**src/rtl/mv_to_adc_code.sv**
```systemverilog
// Millivolt-to-ADC-code converter: code = (mv << SHIFT_BITS) / SCALING_FACTOR using a restoring divider.
// Define MV_TO_ADC_ROUND_EN for round-half-up instead of truncation.
module mv_to_adc_code #(
    parameter int SCALING_FACTOR = 106,
    parameter int SHIFT_BITS     = 13,
    parameter int CODE_WIDTH     = 16
) (
    input  logic                  clk,
    input  logic                  reset,
    input  logic [CODE_WIDTH-1:0] mv_in,
    input  logic                  mv_valid,
    output logic                  mv_ready,
    output logic [CODE_WIDTH-1:0] adc_code,
    output logic                  code_valid,
    input  logic                  code_ready,
    output logic                  overflow,
    output logic                  busy
);

    localparam int DIV_BITS = CODE_WIDTH + SHIFT_BITS;
    localparam int REM_W    = $clog2(SCALING_FACTOR) + 1;
    localparam int CNT_W    = $clog2(DIV_BITS + 1);

    localparam logic [REM_W:0] DIVISOR = (REM_W + 1)'(SCALING_FACTOR);

    localparam logic [1:0] IDLE   = 2'd0;
    localparam logic [1:0] DIVIDE = 2'd1;
    localparam logic [1:0] DONE   = 2'd2;

    logic [1:0]          state;
    logic [DIV_BITS-1:0] dividend;
    logic [DIV_BITS-2:0] quotient;
    logic [REM_W-1:0]    remainder;
    logic [CNT_W-1:0]    count;

    logic [REM_W:0]      trial;
    logic [REM_W-1:0]    diff;
    logic [REM_W-1:0]    rem_next;
    logic                q_bit;
    logic [DIV_BITS-1:0] quot_next;
    logic                quot_ovf;
    logic                last_step;
    logic [DIV_BITS-1:0] load_dividend;

`ifdef MV_TO_ADC_ROUND_EN
    assign load_dividend = {mv_in, {SHIFT_BITS{1'b0}}} + DIV_BITS'(SCALING_FACTOR >> 1);
`else
    assign load_dividend = {mv_in, {SHIFT_BITS{1'b0}}};
`endif

    // The remainder stays below the divisor, so a trial value never reaches 2^REM_W
    // and the subtraction can be done on the low REM_W bits.
    always_comb begin
        trial     = {remainder, dividend[DIV_BITS-1]};
        q_bit     = (trial >= DIVISOR);
        diff      = trial[REM_W-1:0] - DIVISOR[REM_W-1:0];
        rem_next  = q_bit ? diff : trial[REM_W-1:0];
        quot_next = {quotient, q_bit};
        quot_ovf  = |quot_next[DIV_BITS-1:CODE_WIDTH];
        last_step = (count == CNT_W'(DIV_BITS - 1));
    end

    always_ff @(posedge clk or negedge reset) begin
        if (!reset) begin
            state      <= IDLE;
            dividend   <= '0;
            quotient   <= '0;
            remainder  <= '0;
            count      <= '0;
            mv_ready   <= 1'b1;
            adc_code   <= '0;
            code_valid <= 1'b0;
            overflow   <= 1'b0;
            busy       <= 1'b0;
        end else begin
            case (state)
                IDLE: begin
                    if (mv_valid && mv_ready) begin
                        dividend  <= load_dividend;
                        remainder <= '0;
                        quotient  <= '0;
                        count     <= '0;
                        state     <= DIVIDE;
                        mv_ready  <= 1'b0;
                        busy      <= 1'b1;
                    end
                end
                DIVIDE: begin
                    dividend  <= dividend << 1;
                    remainder <= rem_next;
                    quotient  <= quot_next[DIV_BITS-2:0];
                    count     <= count + 1'b1;
                    if (last_step) begin
                        state      <= DONE;
                        code_valid <= 1'b1;
                        overflow   <= quot_ovf;
                        adc_code   <= quot_ovf ? '1 : quot_next[CODE_WIDTH-1:0];
                    end
                end
                DONE: begin
                    // New input is only accepted from the cycle after the transfer.
                    if (code_ready) begin
                        code_valid <= 1'b0;
                        state      <= IDLE;
                        mv_ready   <= 1'b1;
                        busy       <= 1'b0;
                    end
                end
                default: begin
                    state      <= IDLE;
                    mv_ready   <= 1'b1;
                    code_valid <= 1'b0;
                    busy       <= 1'b0;
                end
            endcase
        end
    end

endmodule

```
**config.mk**
```make
export PLATFORM = asap7
export DESIGN_NAME = mv_to_adc_code
export DESIGN_NICKNAME = d
export VERILOG_FILES = /design/src/rtl/mv_to_adc_code.sv
export SDC_FILE = /design/constraint.sdc
export NUM_CORES = 1
export LEC_CHECK = 0
export BUFFER_PORTS_ARGS = -buffer_cell BUFx2_ASAP7_75t_R
export CAP_MARGIN = 20
export CORE_MARGIN = 1.2
export CORE_UTILIZATION = 50
export CORNER = TC
export DETAILED_ROUTE_END_ITERATION = 12
export PLACE_DENSITY = 0.72
export SLEW_MARGIN = 5
export SYNTH_ARGS = -nofsm -noshare
export SYNTH_HDL_FRONTEND = slang
export SYNTH_SLANG_ARGS = --single-unit
```
**constraint.sdc**
```tcl
# times in ps, capacitances in fF
create_clock -name clk -period 335 [get_ports clk]
set_input_delay 16.75 -clock clk [delete_from_list [all_inputs] [get_ports clk]]
set_output_delay 16.75 -clock clk [all_outputs]
set_load 5 [all_outputs]
```
**asap7_excerpts/config.mk**
```make
# Some lines of asap7/config.mk
# The design's config.mk overrides what is set with ?=.
export DONT_USE_CELLS          = *x1p*_ASAP7* *xp*_ASAP7*
export DONT_USE_CELLS          += SDF* ICG*
export IO_PLACER_H             ?= M4
export IO_PLACER_V             ?= M5
export MIN_ROUTING_LAYER       ?= M2
export MIN_CLK_ROUTING_LAYER   ?= M4
export MAX_ROUTING_LAYER       ?= M7
```
**asap7_excerpts/tech.lef**
```lef
# Some lines of asap7/lef/asap7_tech_1x_201209.lef
LAYER M2
  TYPE ROUTING ;
  DIRECTION HORIZONTAL ;
  WIDTH 0.018 ;
  PITCH 0.045 0.036 ;
END M2
LAYER M3
  TYPE ROUTING ;
  DIRECTION VERTICAL ;
  PITCH 0.036 ;
  WIDTH 0.018 ;
END M3
LAYER M4
  TYPE ROUTING ;
  DIRECTION HORIZONTAL ;
  PITCH 0.048 ;
  WIDTH 0.024 ;
END M4
LAYER M5
  TYPE ROUTING ;
  DIRECTION VERTICAL ;
  PITCH 0.048 ;
  WIDTH 0.024 ;
END M5
LAYER M6
  TYPE ROUTING ;
  DIRECTION HORIZONTAL ;
  PITCH 0.064 ;
  WIDTH 0.032 ;
END M6
LAYER M7
  TYPE ROUTING ;
  DIRECTION VERTICAL ;
  PITCH 0.064 ;
  WIDTH 0.032 ;
  TYPE ROUTING ;
  DIRECTION VERTICAL ;
END M7
# Some lines of asap7/lef/asap7sc7p5t_28_R_1x_220121a.lef
SITE asap7sc7p5t
  CLASS CORE ;
  SIZE 0.054 BY 0.270 ;
END asap7sc7p5t
```
**asap7_excerpts/setRC.tcl**
```tcl
# Some lines of asap7/setRC.tcl
# Resistance in kohm and capacitance in fF, per um of wire. Final timing uses extracted values instead.
set_layer_rc -layer M2 -resistance 4.62311E-02 -capacitance 1.84542E-01
set_layer_rc -layer M3 -resistance 3.63251E-02 -capacitance 1.53955E-01
set_layer_rc -layer M4 -resistance 2.03083E-02 -capacitance 1.89434E-01
set_layer_rc -layer M5 -resistance 1.93005E-02 -capacitance 1.71593E-01
set_layer_rc -layer M6 -resistance 1.18619E-02 -capacitance 1.76146E-01
set_layer_rc -layer M7 -resistance 1.25311E-02 -capacitance 1.47030E-01
set_wire_rc -signal -resistance 3.23151E-02 -capacitance 1.73323E-01
set_wire_rc -clock -resistance 5.13971E-02 -capacitance 1.44549E-01
```
**asap7_excerpts/cells.lib**
```liberty
/* Excerpt of the cell library that the flow read, with its values unchanged. It holds, for a
   selection of cell families, the type with the most total area after synthesis of run 1. Some
   cells of the worst setup path after synthesis of run 1 are included. Delay tables are given for
   some arcs of that path. Further tables are examples, with their first few index points only. All
   files have the units and conditions of the first. Other cells, attributes and tables are omitted.
   */
/* asap7/lib/NLDM/asap7sc7p5t_AO_RVT_TT_nldm_211120.lib.gz */
library (asap7sc7p5t_AO_RVT_TT_nldm_211120) {
  delay_model : table_lookup;
  capacitive_load_unit (1,ff);
  leakage_power_unit : "1pW";
  time_unit : "1ps";
  voltage_unit : "1V";
  nom_temperature : 25;
  nom_voltage : 0.7;
  operating_conditions (PVT_0P7V_25C) {
    process : 1;
    temperature : 25;
    voltage : 0.7;
  }
  cell (AO21x1_ASAP7_75t_R) {
    area : 0.08748;
    leakage_power () {
      value : 121.333;
    }
    pin (Y) {
      direction : output;
      function : "(A1 * A2) + (B)";
    }
    pin (A1) {
      direction : input;
      capacitance : 0.556025;
    }
    pin (A2) {
      direction : input;
      capacitance : 0.57002;
    }
    pin (B) {
      direction : input;
      capacitance : 0.570737;
    }
  }
}
/* asap7/lib/NLDM/asap7sc7p5t_INVBUF_RVT_TT_nldm_220122.lib.gz */
library (asap7sc7p5t_INVBUF_RVT_TT_nldm_211120) {
  lu_table_template (delay_template_7x7_x1) {
    variable_1 : input_net_transition;
    variable_2 : total_output_net_capacitance;
  }
  cell (BUFx3_ASAP7_75t_R) {
    area : 0.08748;
    pin (Y) {
      direction : output;
      function : "A";
      timing () {
        related_pin : "A";
        timing_sense : positive_unate;
        timing_type : combinational;
        cell_rise (delay_template_7x7_x1) {
          index_1 ("5, 10, 20, 40, 80, 160, 320");
          index_2 ("1.44, 2.88, 5.76, 11.52, 23.04, 46.08, 92.16");
          values ( \
            "15.3359, 17.743, 21.9643, 29.8402, 45.2127, 75.7325, 136.685", \
            "17.108, 19.5031, 23.7218, 31.6066, 46.9681, 77.5072, 138.462", \
            "20.3993, 22.7706, 26.961, 34.7612, 50.1283, 80.6707, 141.619", \
            "25.6271, 28.069, 32.3295, 40.228, 55.5787, 85.9752, 146.954", \
            "32.6833, 35.2581, 39.5581, 47.4627, 62.842, 93.3083, 154.336", \
            "41.9449, 44.8229, 49.3642, 57.2867, 72.6131, 103.187, 164.469", \
            "53.6869, 56.99, 62.0785, 70.2437, 85.4655, 115.86, 176.886" \
          );
        }
      }
    }
    pin (A) {
      direction : input;
      capacitance : 0.62959;
    }
  }
  cell (INVx1_ASAP7_75t_R) {
    area : 0.04374;
    leakage_power () {
      value : 51.1588;
    }
    pin (Y) {
      direction : output;
      function : "!A";
    }
    pin (A) {
      direction : input;
      capacitance : 0.619928;
    }
  }
}
/* asap7/lib/NLDM/asap7sc7p5t_OA_RVT_TT_nldm_211120.lib.gz */
library (asap7sc7p5t_OA_RVT_TT_nldm_211120) {
  power_lut_template (power_template_7x7_x1) {
    variable_1 : input_transition_time;
    variable_2 : total_output_net_capacitance;
  }
  cell (OAI22x1_ASAP7_75t_R) {
    area : 0.1458;
    leakage_power () {
      value : 175.944;
    }
    pin (Y) {
      direction : output;
      function : "(!A1 * !A2) + (!B1 * !B2)";
      internal_power () {
        related_pin : "B2";
        when : "(!A1 * A2 * !B1)";
        rise_power (power_template_7x7_x1) {
          index_1 ("5, 10, 20");
          index_2 ("0.72, 1.44");
          values ( \
            "0.38288, 0.383716", \
            "0.376819, 0.376965", \
            "0.371713, 0.373731" \
          );
        }
      }
    }
    pin (A1) {
      direction : input;
      capacitance : 1.07027;
    }
    pin (A2) {
      direction : input;
      capacitance : 1.2082;
    }
    pin (B1) {
      direction : input;
      capacitance : 0.978748;
    }
    pin (B2) {
      direction : input;
      capacitance : 1.12179;
    }
  }
}
/* asap7/lib/NLDM/asap7sc7p5t_SEQ_RVT_TT_nldm_220123.lib */
library (asap7sc7p5t_SEQ_RVT_TT_nldm_220123) {
  lu_table_template (delay_template_7x7) {
    variable_1 : input_net_transition;
    variable_2 : total_output_net_capacitance;
  }
  power_lut_template (passive_power_template_7x1) {
    variable_1 : input_transition_time;
  }
  cell (DFFASRHQNx1_ASAP7_75t_R) {
    area : 0.37908;
    leakage_power () {
      value : 288.555;
    }
    pin (QN) {
      direction : output;
      function : "IQN";
      timing () {
        related_pin : "CLK";
        timing_sense : non_unate;
        timing_type : rising_edge;
        cell_fall (delay_template_7x7) {
          index_1 ("5, 10, 20, 40, 80, 160, 320");
          index_2 ("0.72, 1.44, 2.88, 5.76, 11.52, 23.04, 46.08");
          values ( \
            "52.3163, 58.133, 67.2161, 80.6453, 102.26, 141.037, 216.121", \
            "54.0278, 59.8579, 68.9454, 82.3745, 103.994, 142.767, 217.848", \
            "57.3852, 63.2169, 72.3062, 85.7377, 107.359, 146.133, 221.215", \
            "63.0432, 68.8819, 77.9739, 91.4094, 113.046, 151.79, 226.828", \
            "71.2421, 77.1001, 86.1947, 99.6339, 121.274, 160.028, 235.072", \
            "82.509, 88.3227, 97.4044, 110.844, 132.466, 171.227, 246.26", \
            "97.6352, 103.419, 112.47, 125.896, 147.549, 186.348, 261.403" \
          );
        }
      }
    }
    pin (CLK) {
      direction : input;
      capacitance : 0.462899;
      internal_power () {
        when : "(!D * !RESETN * !SETN * !QN)";
        rise_power (passive_power_template_7x1) {
          index_1 ("5, 10");
          values ( \
            "0.267014, 0.264108" \
          );
        }
      }
    }
    pin (D) {
      direction : input;
      capacitance : 0.561679;
    }
    pin (RESETN) {
      direction : input;
      capacitance : 0.73979;
    }
    pin (SETN) {
      direction : input;
      capacitance : 1.07945;
    }
    ff (IQN,IQNN) {
      clear : "!SETN";
      clocked_on : "CLK";
      next_state : "!D";
      preset : "!RESETN";
    }
  }
}
```
After elaboration in Yosys (flattened, before gate mapping)
Cells that the tools add are included.
- add/subtract/negate cells: 2
- magnitude comparators: 1
- equality and inequality tests: 6
- multiplexer cells: 22
- bitwise logic cells: 2
- reductions and logical operators: 9
- operators with widths (cell ; count):
    29-bit one-hot mux with 2 select lines ; 1
    28-bit one-hot mux with 2 select lines ; 1
    29-bit 2-to-1 mux ; 1
    28-bit 2-to-1 mux ; 1
    16-bit 2-to-1 mux ; 1
    8-bit 2-to-1 mux ; 2
    8-bit one-hot mux with 2 select lines ; 1
    13-bit OR reduction ; 1
    5-bit one-hot mux with 2 select lines ; 1
    9-bit by 7-bit greater-or-equal comparator with 1-bit output (second input constant) ; 1
    1-bit one-hot mux with 3 select lines ; 3
    3-bit AND reduction ; 3
    8-bit by 7-bit subtractor with 8-bit output (second input constant) ; 1
    2-bit 2-to-1 mux ; 3
    2-bit inequality test (second input constant) ; 3
    2-bit one-hot mux with 3 select lines ; 1
    5-bit by 1-bit adder with 5-bit output (second input constant) ; 1
    5-bit == test (second input constant) ; 1
    1-bit 2-to-1 mux ; 5
    5-bit 2-to-1 mux ; 1
    2-bit AND reduction ; 2
    2-bit by 1-bit == test with 1-bit output (second input constant) ; 1
    2-bit == test (second input constant) ; 1
    2-bit zero test ; 1
    3 further kinds ; 4
- register bits: 92
- input port bits: 20
- output and inout bits: 20

Longest topological paths before layout
Gate-level depths: netlist of run 1.
- depth after elaboration: 3
- depth in mapped cells: 6
- gate-level depth less buffers: 4

Worst setup path before layout of run 1
OpenSTA, ideal clock, no wires.
- kind: register to register
- start: register state[0]
- end: register adc_code[0]
- data arrival time: 219.8 ps
- required time: 306.5 ps
- setup slack: 86.7 ps
- stages on the path, launching flop included: 7
- cell sequence: DFFASRHQNx1 > INVx2 > AND2x2 > BUFx3 > NAND2x2 > BUFx6f > AOI22x1
- word-level cells in the longest chain between the ends: 2
- RTL lines (what ; RTL line ; source):
    start, declared ; 30 ; logic [1:0] state;
    start signal, assigned ; 65 ; state <= IDLE;
    start signal, assigned ; 83 ; state <= DIVIDE;
    start signal, assigned ; 94 ; state <= DONE;
    2-bit by 1-bit == test with 1-bit output ; 76 ; case (state)
    2-bit AND reduction (no line) ; -- ;
    end signal, assigned ; 97 ; adc_code <= quot_ovf ? '1 : quot_next[CODE_WIDTH-1:0];
    end, declared ; 13 ; output logic [CODE_WIDTH-1:0] adc_code,
Every way passes these cells.
A chain may end at the register's enable or synchronous reset.

Worst setup path in the final report of run 1
- start: register state[0]
- end: register dividend[13]
- word-level cells in the longest chain between the ends: 3
- RTL lines (what ; RTL line ; source):
    2-bit by 1-bit == test with 1-bit output / 2-bit zero test (equally long branches) ; 76 ;
    2-bit nonzero test (no line) / 2-bit inequality test (equally long branches) ; -- ;
    2-bit AND reduction (no line) ; -- ;
    end signal, assigned ; 79 ; dividend <= load_dividend;
    end signal, assigned ; 89 ; dividend <= dividend << 1;
    end, declared ; 31 ; logic [DIV_BITS-1:0] dividend;
Parallel ways exist; a longest one is shown, timed or not.

Cells and area after synthesis of run 1, for the excerpt's cell types
- cells by type (library cell ; count ; total area (µm²)):
    DFFASRHQNx1 ; 79 ; 29.947
    OAI22x1 ; 29 ; 4.228
    AO21x1 ; 39 ; 3.412
    INVx1 ; 48 ; 2.100
    BUFx3 ; 6 ; 0.525
    types not in the excerpt (30) ; 130 ; 14.070
    total ; 331 ; 54.281

Worst setup path after synthesis of run 1, arc by arc
OpenSTA, ideal clock, no wires.
- kind: register to register
- launch clock arrival: 0.0 ps
- arc by arc (library cell ; timing arc ; transitions ; input slew (ps) ; fanout ; load capacitance (fF) ; arc delay (ps) ; arrival at the output (ps)):
    DFFASRHQNx1 ; CLK -> QN ; rise -> fall ; 0.0 ; 9 ; 5.26 ; 76.6 ; 76.6
    INVx2 ; A -> Y ; fall -> rise ; 53.3 ; 4 ; 2.61 ; 21.4 ; 98.0
    AND2x2 ; B -> Y ; rise -> rise ; 24.5 ; 2 ; 1.18 ; 24.6 ; 122.6
    BUFx3 ; A -> Y ; rise -> rise ; 11.0 ; 10 ; 6.80 ; 25.5 ; 148.0
    NAND2x2 ; B -> Y ; rise -> fall ; 24.0 ; 8 ; 9.64 ; 24.7 ; 172.7
    BUFx6f ; A -> Y ; fall -> fall ; 35.2 ; 10 ; 11.81 ; 32.2 ; 204.9
    AOI22x1 ; A2 -> Y ; fall -> rise ; 18.7 ; 1 ; 0.56 ; 14.9 ; 219.8
- data arrival time: 219.8 ps
- required time: 306.5 ps
- setup slack: 86.7 ps

==> key figures, run 1 <==
Critical path
  • Reg-to-reg setup timing slack: 40 ps
  • Maximum net fanout on the critical path: 23
  • Critical path type: flop to flop
  • Data required time at the worst endpoint: 384 ps
  • R2r worst-path depth: 6
  • End of the worst register-to-register path: dividend[13]$_DFFE_PN0P_
  • Critical path launch point type: flop
  • Endpoint class of the critical path: flop
  • Reg2Reg Launch Point: state[0]$_DFFE_PN0P_
  • Data arrival at the endpoint of the critical path: 344 ps

Synth
  • Total of warnings raised by yosys: 1
  • Simple-gate area share of the yosys netlist: 9.19%
  • Synth Area per Inst: 0.164 sq um
  • Xor/xnor cell area share of the yosys netlist: 0.591%
  • Adder-cell share of the synthesized area: 0%
  • Fraction of the yosys area taken by sequential cells: 55.2%
  • Synthesis-stage register bit count: 79
  • Number of distinct library cells after synthesis: 35
  • Combinational family with the most area after synthesis: compound AO/OA/AOI/OAI gates
  • Post-synthesis compound-gate area fraction: 26.6%
  • Number of instances in the synthesized netlist: 331
  • Summed instance area of the synthesized netlist: 54.3 sq um

Timing
  • Final count of hold timing violations: 0
  • Final worst-path cycle share: 88.0%
  • Max-slew violation count: 0
  • Final setup vio count: 0
  • RSZ-0062 raised after global routing: no
  • Max_slew headroom: 47.5%
  • Worst-Margin Slew: 168 ps
  • Worst hold slack after final layout: 5.25 ps
  • Worst clock skew on the final layout: 6.79 ps
  • Total negative slack for setup checks: 0 ps
  • Shortest clock period the worst path allows after layout: 295 ps
  • Maximum clock frequency: 3.39 GHz

Hold path
  • Worst hold-check path type: primary input to flop
  • Startpoint of the lowest-slack hold path: mv_in[12]
  • Min-Delay Path Depth: 4
  • Hold Path Sink: dividend[25]$_DFFE_PN0P_

Routing
  • Average wire per cell in the routed design: 1.72 um
  • Via count of the routed design: 3,790
  • DRT Pass-1 Iters: 4
  • Vias/cell: 6.71
  • DRC: 0
  • Total Wirelength: 973 um
  • Count of routing violations after the opening detailed-route iteration: 110
  • Antenna violation net count after detailed routing: 0

Power
  • Portion of total power attributed to the clock network: 11.4%
  • Switching Fraction: 41.5%
  • Total internal power: 0.000820 W
  • Total power divided by cell area: 21,300 nW/um^2
  • Leakage power: 39.6 nW
  • Sw Pwr: 0.000581 W
  • Peak VDD IR: 9.57 mV
  • Part of the power in registers: 40.2%
  • Logic pwr share: 48.4%

Global routing
  • Maximum number of pins on one net before global-route repair: 45
  • Overall Global Routing Usage: 7.32%
  • Routing usage on M2: 17.1%
  • GR peak layer: M2
  • GRT Residual Overflow: 0
  • Wire length of the first global-routing pass: 1610 um
  • Global routing usage on M3: 14.7%
  • Vias in the first global route: 3,498
  • Global-route track usage on M4: 2.13%

Cells and area
  • Syn-to-layout area delta: 21.2%
  • Antenna cells: 0
  • Fill cell total of the finished layout: 536
  • Share of cells above drive strength 1: 28.0%
  • Number of nets in the finished design: 505
  • Number of cells in the finished layout apart from fillers: 565

Clock network
  • Worst-case clock buffer depth: 2
  • Setup bufs post-CTS: 0
  • H-tree levels: 3
  • Clock buffer count from CTS: 9
  • Insertion delay to the later sink of the worst-skew pair: 67 ps
  • Cts repair resizes: 0
  • Clock root cell: BUFx2_ASAP7_75t_R
  • Register clock-pin slew on the reported worst setup and hold paths: 37 ps
  • Hold-fix buffers at CTS: 31
  • TritonCTS clock tree: done
  • # clock sinks: 79

Floorplan
  • Chip Width: 12.8 um
  • Initial Utilization: 51.0%
  • Core region area: 106 sq um
  • Ports placed on the boundary: 40
  • Total die area: 164 sq um
  • Floorplan die height: 12.8 um
  • Placement row count: 38

Placed design
  • Placer Congestion: 0.568
  • Detailed Place HPWL: 636 um
  • Buffers added on ports: 39
  • Cell count after placement: 510

Status
  • Outcome: finished clean

Flow run
  • Maxcap violations: 0
-- critical path, cell delays in order (launching register included) --
cell	delay (ps)
DFFASRHQNx1_ASAP7_75t_R	69
INVx2_ASAP7_75t_R	37
AO21x1_ASAP7_75t_R	39
BUFx3_ASAP7_75t_R	30
NAND2x2_ASAP7_75t_R	46
AO22x1_ASAP7_75t_R	34
BUFx2_ASAP7_75t_R	18
-- final cells by class --
| type | instances | area (sq um) | share of cell area, % |
|---|---|---|---|
| clock buffer | 13 | 1.31 | 1.99 |
| multi-input combinational | 178 | 19.8 | 30.0 |
| tap | 76 | 2.22 | 3.37 |
| tie | 79 | 3.46 | 5.25 |
| inverter | 49 | 2.16 | 3.28 |
| timing repair buffer | 89 | 6.81 | 10.3 |
| sequential | 79 | 29.9 | 45.5 |
| clock inverter | 2 | 0.146 | 0.222 |
-- metal layers --
layer	share of wire, %	wire length, um
M5	1.7	17
M7	0	0
M3	52	505
M2	38	371
M6	0	0
M4	8.0	78
-- kinds of logic (layout without fill, tap and decap cells) --
logic type / Yosys count / count (layout)
AND/OR/NAND/NOR: 53 / 53
buffers and inverters: 73 / 153
flip-flops: 79 / 79
XOR/XNOR: 2 / 2
AO/OA/AOI/OAI: 123 / 123
other: 1 / 79
-- how the worst max path moves through the flow --
| stage | start | end | depth (start not counted) |
|---|---|---|---|
| floorplan | state[0]$_DFFE_PN0P_ | adc_code[0]$_DFFE_PN0P_ | 6 |
| global placement | state[0]$_DFFE_PN0P_ | count[2]$_DFFE_PN0P_ | 5 |
| detailed placement | state[0]$_DFFE_PN0P_ | remainder[3]$_DFFE_PN0P_ | 5 |
| CTS | state[0]$_DFFE_PN0P_ | dividend[13]$_DFFE_PN0P_ | 6 |
| global route | state[0]$_DFFE_PN0P_ | dividend[13]$_DFFE_PN0P_ | 6 |
| finish | state[0]$_DFFE_PN0P_ | dividend[13]$_DFFE_PN0P_ | 6 |
-- synth_stat cells --
| master | instances | area share, % |
|---|---|---|
| AO22x1_ASAP7_75t_R | 1 | 0.24 |
| AOI21x1_ASAP7_75t_R | 2 | 0.43 |
| BUFx6f_ASAP7_75t_R | 4 | 1.1 |
| OR2x2_ASAP7_75t_R | 2 | 0.32 |
| DFFASRHQNx1_ASAP7_75t_R | 79 | 55 |
| AO21x2_ASAP7_75t_R | 1 | 0.19 |
| OR5x1_ASAP7_75t_R | 1 | 0.21 |
| AO32x1_ASAP7_75t_R | 6 | 1.3 |
| AND4x1_ASAP7_75t_R | 7 | 1.3 |
| NOR2x1_ASAP7_75t_R | 4 | 0.64 |
| INVx1_ASAP7_75t_R | 48 | 3.9 |
| AND5x1_ASAP7_75t_R | 1 | 0.21 |
| BUFx3_ASAP7_75t_R | 6 | 0.97 |
| OA21x2_ASAP7_75t_R | 17 | 3.2 |
| AND4x2_ASAP7_75t_R | 1 | 0.21 |
| OA31x2_ASAP7_75t_R | 1 | 0.40 |
| OA211x2_ASAP7_75t_R | 3 | 0.64 |
| AOI22x1_ASAP7_75t_R | 16 | 4.3 |
| NAND2x2_ASAP7_75t_R | 2 | 0.54 |
| AND3x1_ASAP7_75t_R | 20 | 3.2 |
| XNOR2x2_ASAP7_75t_R | 2 | 0.59 |
| OR4x1_ASAP7_75t_R | 3 | 0.56 |
| AND2x2_ASAP7_75t_R | 3 | 0.48 |
| BUFx12f_ASAP7_75t_R | 1 | 0.48 |
| AO21x1_ASAP7_75t_R | 39 | 6.3 |
| AOI211x1_ASAP7_75t_R | 1 | 0.32 |
| AO221x1_ASAP7_75t_R | 1 | 0.27 |
| OAI22x1_ASAP7_75t_R | 29 | 7.8 |
| NAND2x1_ASAP7_75t_R | 3 | 0.48 |
| INVx2_ASAP7_75t_R | 1 | 0.11 |
| BUFx2_ASAP7_75t_R | 12 | 1.6 |
| OR3x1_ASAP7_75t_R | 6 | 0.97 |
| TIEHIx1_ASAP7_75t_R | 1 | 0.081 |
| OAI21x1_ASAP7_75t_R | 6 | 1.3 |
| BUFx4f_ASAP7_75t_R | 1 | 0.21 |
-- cells in the final DEF, fill, tap and decap left out, drive strengths merged, types with 4 or more instances in the layout --
cell | synthesis | routed
AND3 | 20 | 20
NAND2 | 5 | 5
DFFASRHQN | 79 | 79
INV | 49 | 51
BUF | 24 | 102
TIEHI | 1 | 79
AO32 | 6 | 6
OAI22 | 29 | 29
AND4 | 8 | 8
AOI22 | 16 | 16
AO21 | 40 | 40
OR3 | 6 | 6
NOR2 | 4 | 4
OAI21 | 6 | 6
OA21 | 17 | 17
-- flip-flops by register name, summed over array words and instances (netlist names), 2 cells and up --
signal / flops
state: 2
quotient: 28
count: 5
remainder: 8
adc_code: 16
dividend: 16
-- power by group through the flow --
| stage | clock network (W) | registers (W) | logic [W] |
|---|---|---|---|
| final | 0.000160 | 0.000563 | 0.000679 |
| after global routing | 0.000170 | 0.000572 | 0.000711 |
| after CTS | 0.000162 | 0.000563 | 0.000678 |
| after detailed placement | 0 | 0.000574 | 0.000669 |
| after global placement | 0 | 0.000571 | 0.000663 |
| after floorplan | 0 | 0.000560 | 0.000600 |
-- per-stage QoR --
stage	setup slack, ps	total power [W]	area, sq um	util, %
floorplan	86.7	0.00116	57.7	-
global placement	60.3	0.00123	61.4	57.8
detailed placement	57.1	0.00124	61.4	57.8
CTS	44.6	0.00140	65.2	61.3
global route	35.5	0.00145	65.8	61.9
finish	40.4	0.00140	65.8	61.9
(Power assumes the default switching activity.)
==> inputs of run 2 (changes only) <==
--- a/config.mk
+++ b/config.mk
@@ -8,10 +8,11 @@
 export BUFFER_PORTS_ARGS = -buffer_cell BUFx2_ASAP7_75t_R
 export CAP_MARGIN = 20
 export CORE_MARGIN = 1.2
-export CORE_UTILIZATION = 50
+export CORE_UTILIZATION = 55
 export CORNER = TC
+export CTS_CLUSTER_DIAMETER = 40
 export DETAILED_ROUTE_END_ITERATION = 12
-export PLACE_DENSITY = 0.72
+export PLACE_DENSITY = 0.78
 export SLEW_MARGIN = 5
 export SYNTH_ARGS = -nofsm -noshare
 export SYNTH_HDL_FRONTEND = slang
==> run 2 against run 1 <==
  * Via count is essentially flat
  * Flip-flop and latch count is the same
  * Die area shrank 7.4%
  * Largest cell class unchanged
==> key figures, run 2 (synthesis gave the netlist of run 1 again) <==
Clock network
  • Setup bufs post-CTS: 0 (unchanged)
  • Register clock-pin slew on the reported worst setup and hold paths: 44 ps (was 37 ps)
  • H-tree levels: 3 (unchanged)
  • TritonCTS clock tree: done (unchanged)
  • # clock sinks: 79 (unchanged)
  • Insertion delay to the later sink of the worst-skew pair: 67 ps (about the same)
  • Worst-case clock buffer depth: 2 (unchanged)
  • Cts repair resizes: 0 (unchanged)
  • Clock root cell: BUFx2_ASAP7_75t_R (unchanged)
  • Clock buffer count from CTS: 9 (unchanged)
  • Hold-fix buffers at CTS: 41 (was 31)

Critical path
  • Worst-path cell chain: INVx2 -> AO21x1 -> BUFx3 -> NAND2x2 -> AO22x1 -> BUFx2 (unchanged)
  • Maximum net fanout on the critical path: 23 (unchanged)
  • Data arrival at the endpoint of the critical path: 354 ps (was 344 ps)
  • R2r worst-path depth: 6 (unchanged)
  • Maximum cell stage delay along the critical path: 71 ps (was 69 ps)
  • Data required time at the worst endpoint: 386 ps (was 384 ps)
  • Endpoint class of the critical path: flop (unchanged)
  • Cell with the biggest individual delay on the critical path: DFFASRHQNx1_ASAP7_75t_R (unchanged)
  • Critical path type: flop to flop (unchanged)
  • Critical path launch point type: flop (unchanged)

Routing
  • DRC: 0 (unchanged)
  • M3 layer wire length in the routed design: 486 um (was 505 um)
  • M4 wire length: 95 um (was 78 um)
  • Average wire per cell in the routed design: 1.70 um (was 1.72 um)
  • Count of routing violations after the opening detailed-route iteration: 160 (was 110)
  • Vias/cell: 6.74 (was 6.71)
  • M2 wire length: 329 um (was 371 um)
  • Antenna violation net count after detailed routing: 0 (unchanged)
  • DRT Pass-1 Iters: 2 (was 4)
  • Via count of the routed design: 3,789 (was 3,790)
  • Total Wirelength: 953 um (was 973 um)

Cells and area
  • Number of cells in the finished layout apart from fillers: 562 (was 565)
  • Largest reg by FF count: quotient (unchanged)
  • Syn-to-layout area delta: 21.0% (was 21.2%)
  • Share of cells above drive strength 1: 28.2% (was 28.0%)
  • Layout Utilization: 68.4% (was 61.9%)
  • Antenna cells: 0 (unchanged)
  • Multi-input logic area: 19.8 sq um (unchanged)
  • Commonest cells after routing, fill and taps aside: BUFx2_ASAP7_75t_R (89), DFFASRHQNx1_ASAP7_75t_R (79), TIEHIx1_ASAP7_75t_R (79) (unchanged)
  • Fill cell total of the finished layout: 468 (was 536)
  • Number of nets in the finished design: 505 (unchanged)
  • Cell area after layout: 65.7 sq um (was 65.8 sq um)
  • Largest registers ranked by flip-flop count: quotient: 28 flops, adc_code: 16 flops, dividend: 16 flops (unchanged)
  • Largest register FFs: 28 (unchanged)
  • Most common library cell in the layout ignoring fill and taps: BUFx2_ASAP7_75t_R (unchanged)
  • FF+latch area: 29.9 sq um (unchanged)

Floorplan
  • Core region area: 96.1 sq um (was 106 sq um)
  • Ports placed on the boundary: 40 (unchanged)
  • Floorplan die height: 12.3 um (was 12.8 um)
  • Placement row count: 36 (was 38)
  • Total die area: 152 sq um (was 164 sq um)
  • Initial Utilization: 56.5% (was 51.0%)
  • Chip Width: 12.3 um (was 12.8 um)

Placed design
  • Placement-stage cell area: 61.1 sq um (was 61.4 sq um)
  • Detailed Place HPWL: 609 um (was 636 um)
  • Buffers added on ports: 39 (unchanged)
  • Cell count after placement: 505 (was 510)
  • Placer Congestion: 0.553 (was 0.568)

Power
  • Total power divided by cell area: 21,100 nW/um^2 (was 21,300 nW/um^2)
  • Leakage power: 39.1 nW (was 39.6 nW)
  • Peak VDD IR: 7.48 mV (was 9.57 mV)

Timing
  • Maximum clock frequency: 3.31 GHz (was 3.39 GHz)
  • Final count of hold timing violations: 0 (unchanged)
  • Total negative slack for setup checks: 0 ps (unchanged)
  • Worst-Margin Slew: 161 ps (was 168 ps)
  • Worst hold slack after final layout: 6.64 ps (was 5.25 ps)
  • Final worst-path cycle share: 90.3% (was 88.0%)
  • Max_slew headroom: 49.6% (was 47.5%)
  • Shortest clock period the worst path allows after layout: 302 ps (was 295 ps)
  • Worst clock skew on the final layout: 6.89 ps (was 6.79 ps)
  • Max-slew violation count: 0 (unchanged)
  • RSZ-0062 raised after global routing: no (unchanged)
  • Final setup vio count: 0 (unchanged)

Global routing
  • Wire length of the first global-routing pass: 1610 um (about the same)
  • Maximum number of pins on one net before global-route repair: 37 (was 45)
  • Overall Global Routing Usage: 7.96% (was 7.32%)
  • GRT Residual Overflow: 0 (unchanged)
  • Vias in the first global route: 3,516 (was 3,498)

Status
  • Outcome: finished clean (unchanged)

Hold path
  • Worst hold-check path type: primary input to flop (unchanged)
  • Min-Delay Path Depth: 5 (was 4)

Flow run
  • Maxcap violations: 0 (unchanged)
-- run 2: changes by cell type in the layout (fill, tap and decap cells not counted), sizes merged --
| cell | change |
|---|---|
| BUF | -4 |
| CKINVDC | +1 |
| INV | +4 |
-- run 2: critical path: cells and delay by family (launching register included) --
family	cells	cell delay, ps
and+or+nand+nor	1	52
AOI/OAI and AO/OA	2	68
buffers and inverters	3	90
DFF	1	71
-- run 2: cell type report --
class	count	share of cell area [%]
flip-flops and latches	79	45.6
repair buffers	89	10.2
multi-input cells	178	30.1
clock inverters	7	1.35
clock buffers	9	0.999
well taps	72	3.20
inverters	49	3.29
tie cells	79	5.26
-- run 2: stage by stage --
| step | total power (W) | setup slack, ps |
|---|---|---|
| after floorplan | 0.00116 | 86.7 |
| after global placement | 0.00122 | 51.7 |
| after detailed placement | 0.00123 | 46.3 |
| after CTS | 0.00138 | 34.1 |
| after global routing | 0.00144 | 19.3 |
| final | 0.00139 | 32.6 |
-- run 2: final timing paths --
path / end / start / slack, ps
max reg2reg: dividend[13]$_DFFE_PN0P_ / state[0]$_DFFE_PN0P_ / 33
min in group asynchronous: code_valid$_DFFE_PN0P_ / reset / 13
max: dividend[13]$_DFFE_PN0P_ / state[0]$_DFFE_PN0P_ / 33
max in group asynchronous: adc_code[1]$_DFFE_PN0P_ / reset / 272
min reg2reg: adc_code[2]$_DFFE_PN0P_ / adc_code[2]$_DFFE_PN0P_ / 54
min: mv_ready$_DFFE_PN1P_ / mv_valid / 7
-- run 2: routing by layer --
layer  vias up  global-route usage, %  share of wire (%)
M4          46                   1.63                 10
M1        1393                      -                  -
M2        2077                   19.1                 35
M6           0                      0                  0
M7           -                      0                  0
M3         273                   15.5                 51
M5           0                   2.99                4.3
-- run 2: where the power goes --
| group | total (W) | switching (W) | leakage [nW] | internal, W |
|---|---|---|---|---|
| sequential | 0.000563 | 0.000123 | 12.9 | 0.000440 |
| clock | 0.000150 | 0.000110 | 1.45 | 0.0000397 |
| combinational | 0.000673 | 0.000365 | 24.7 | 0.000307 |
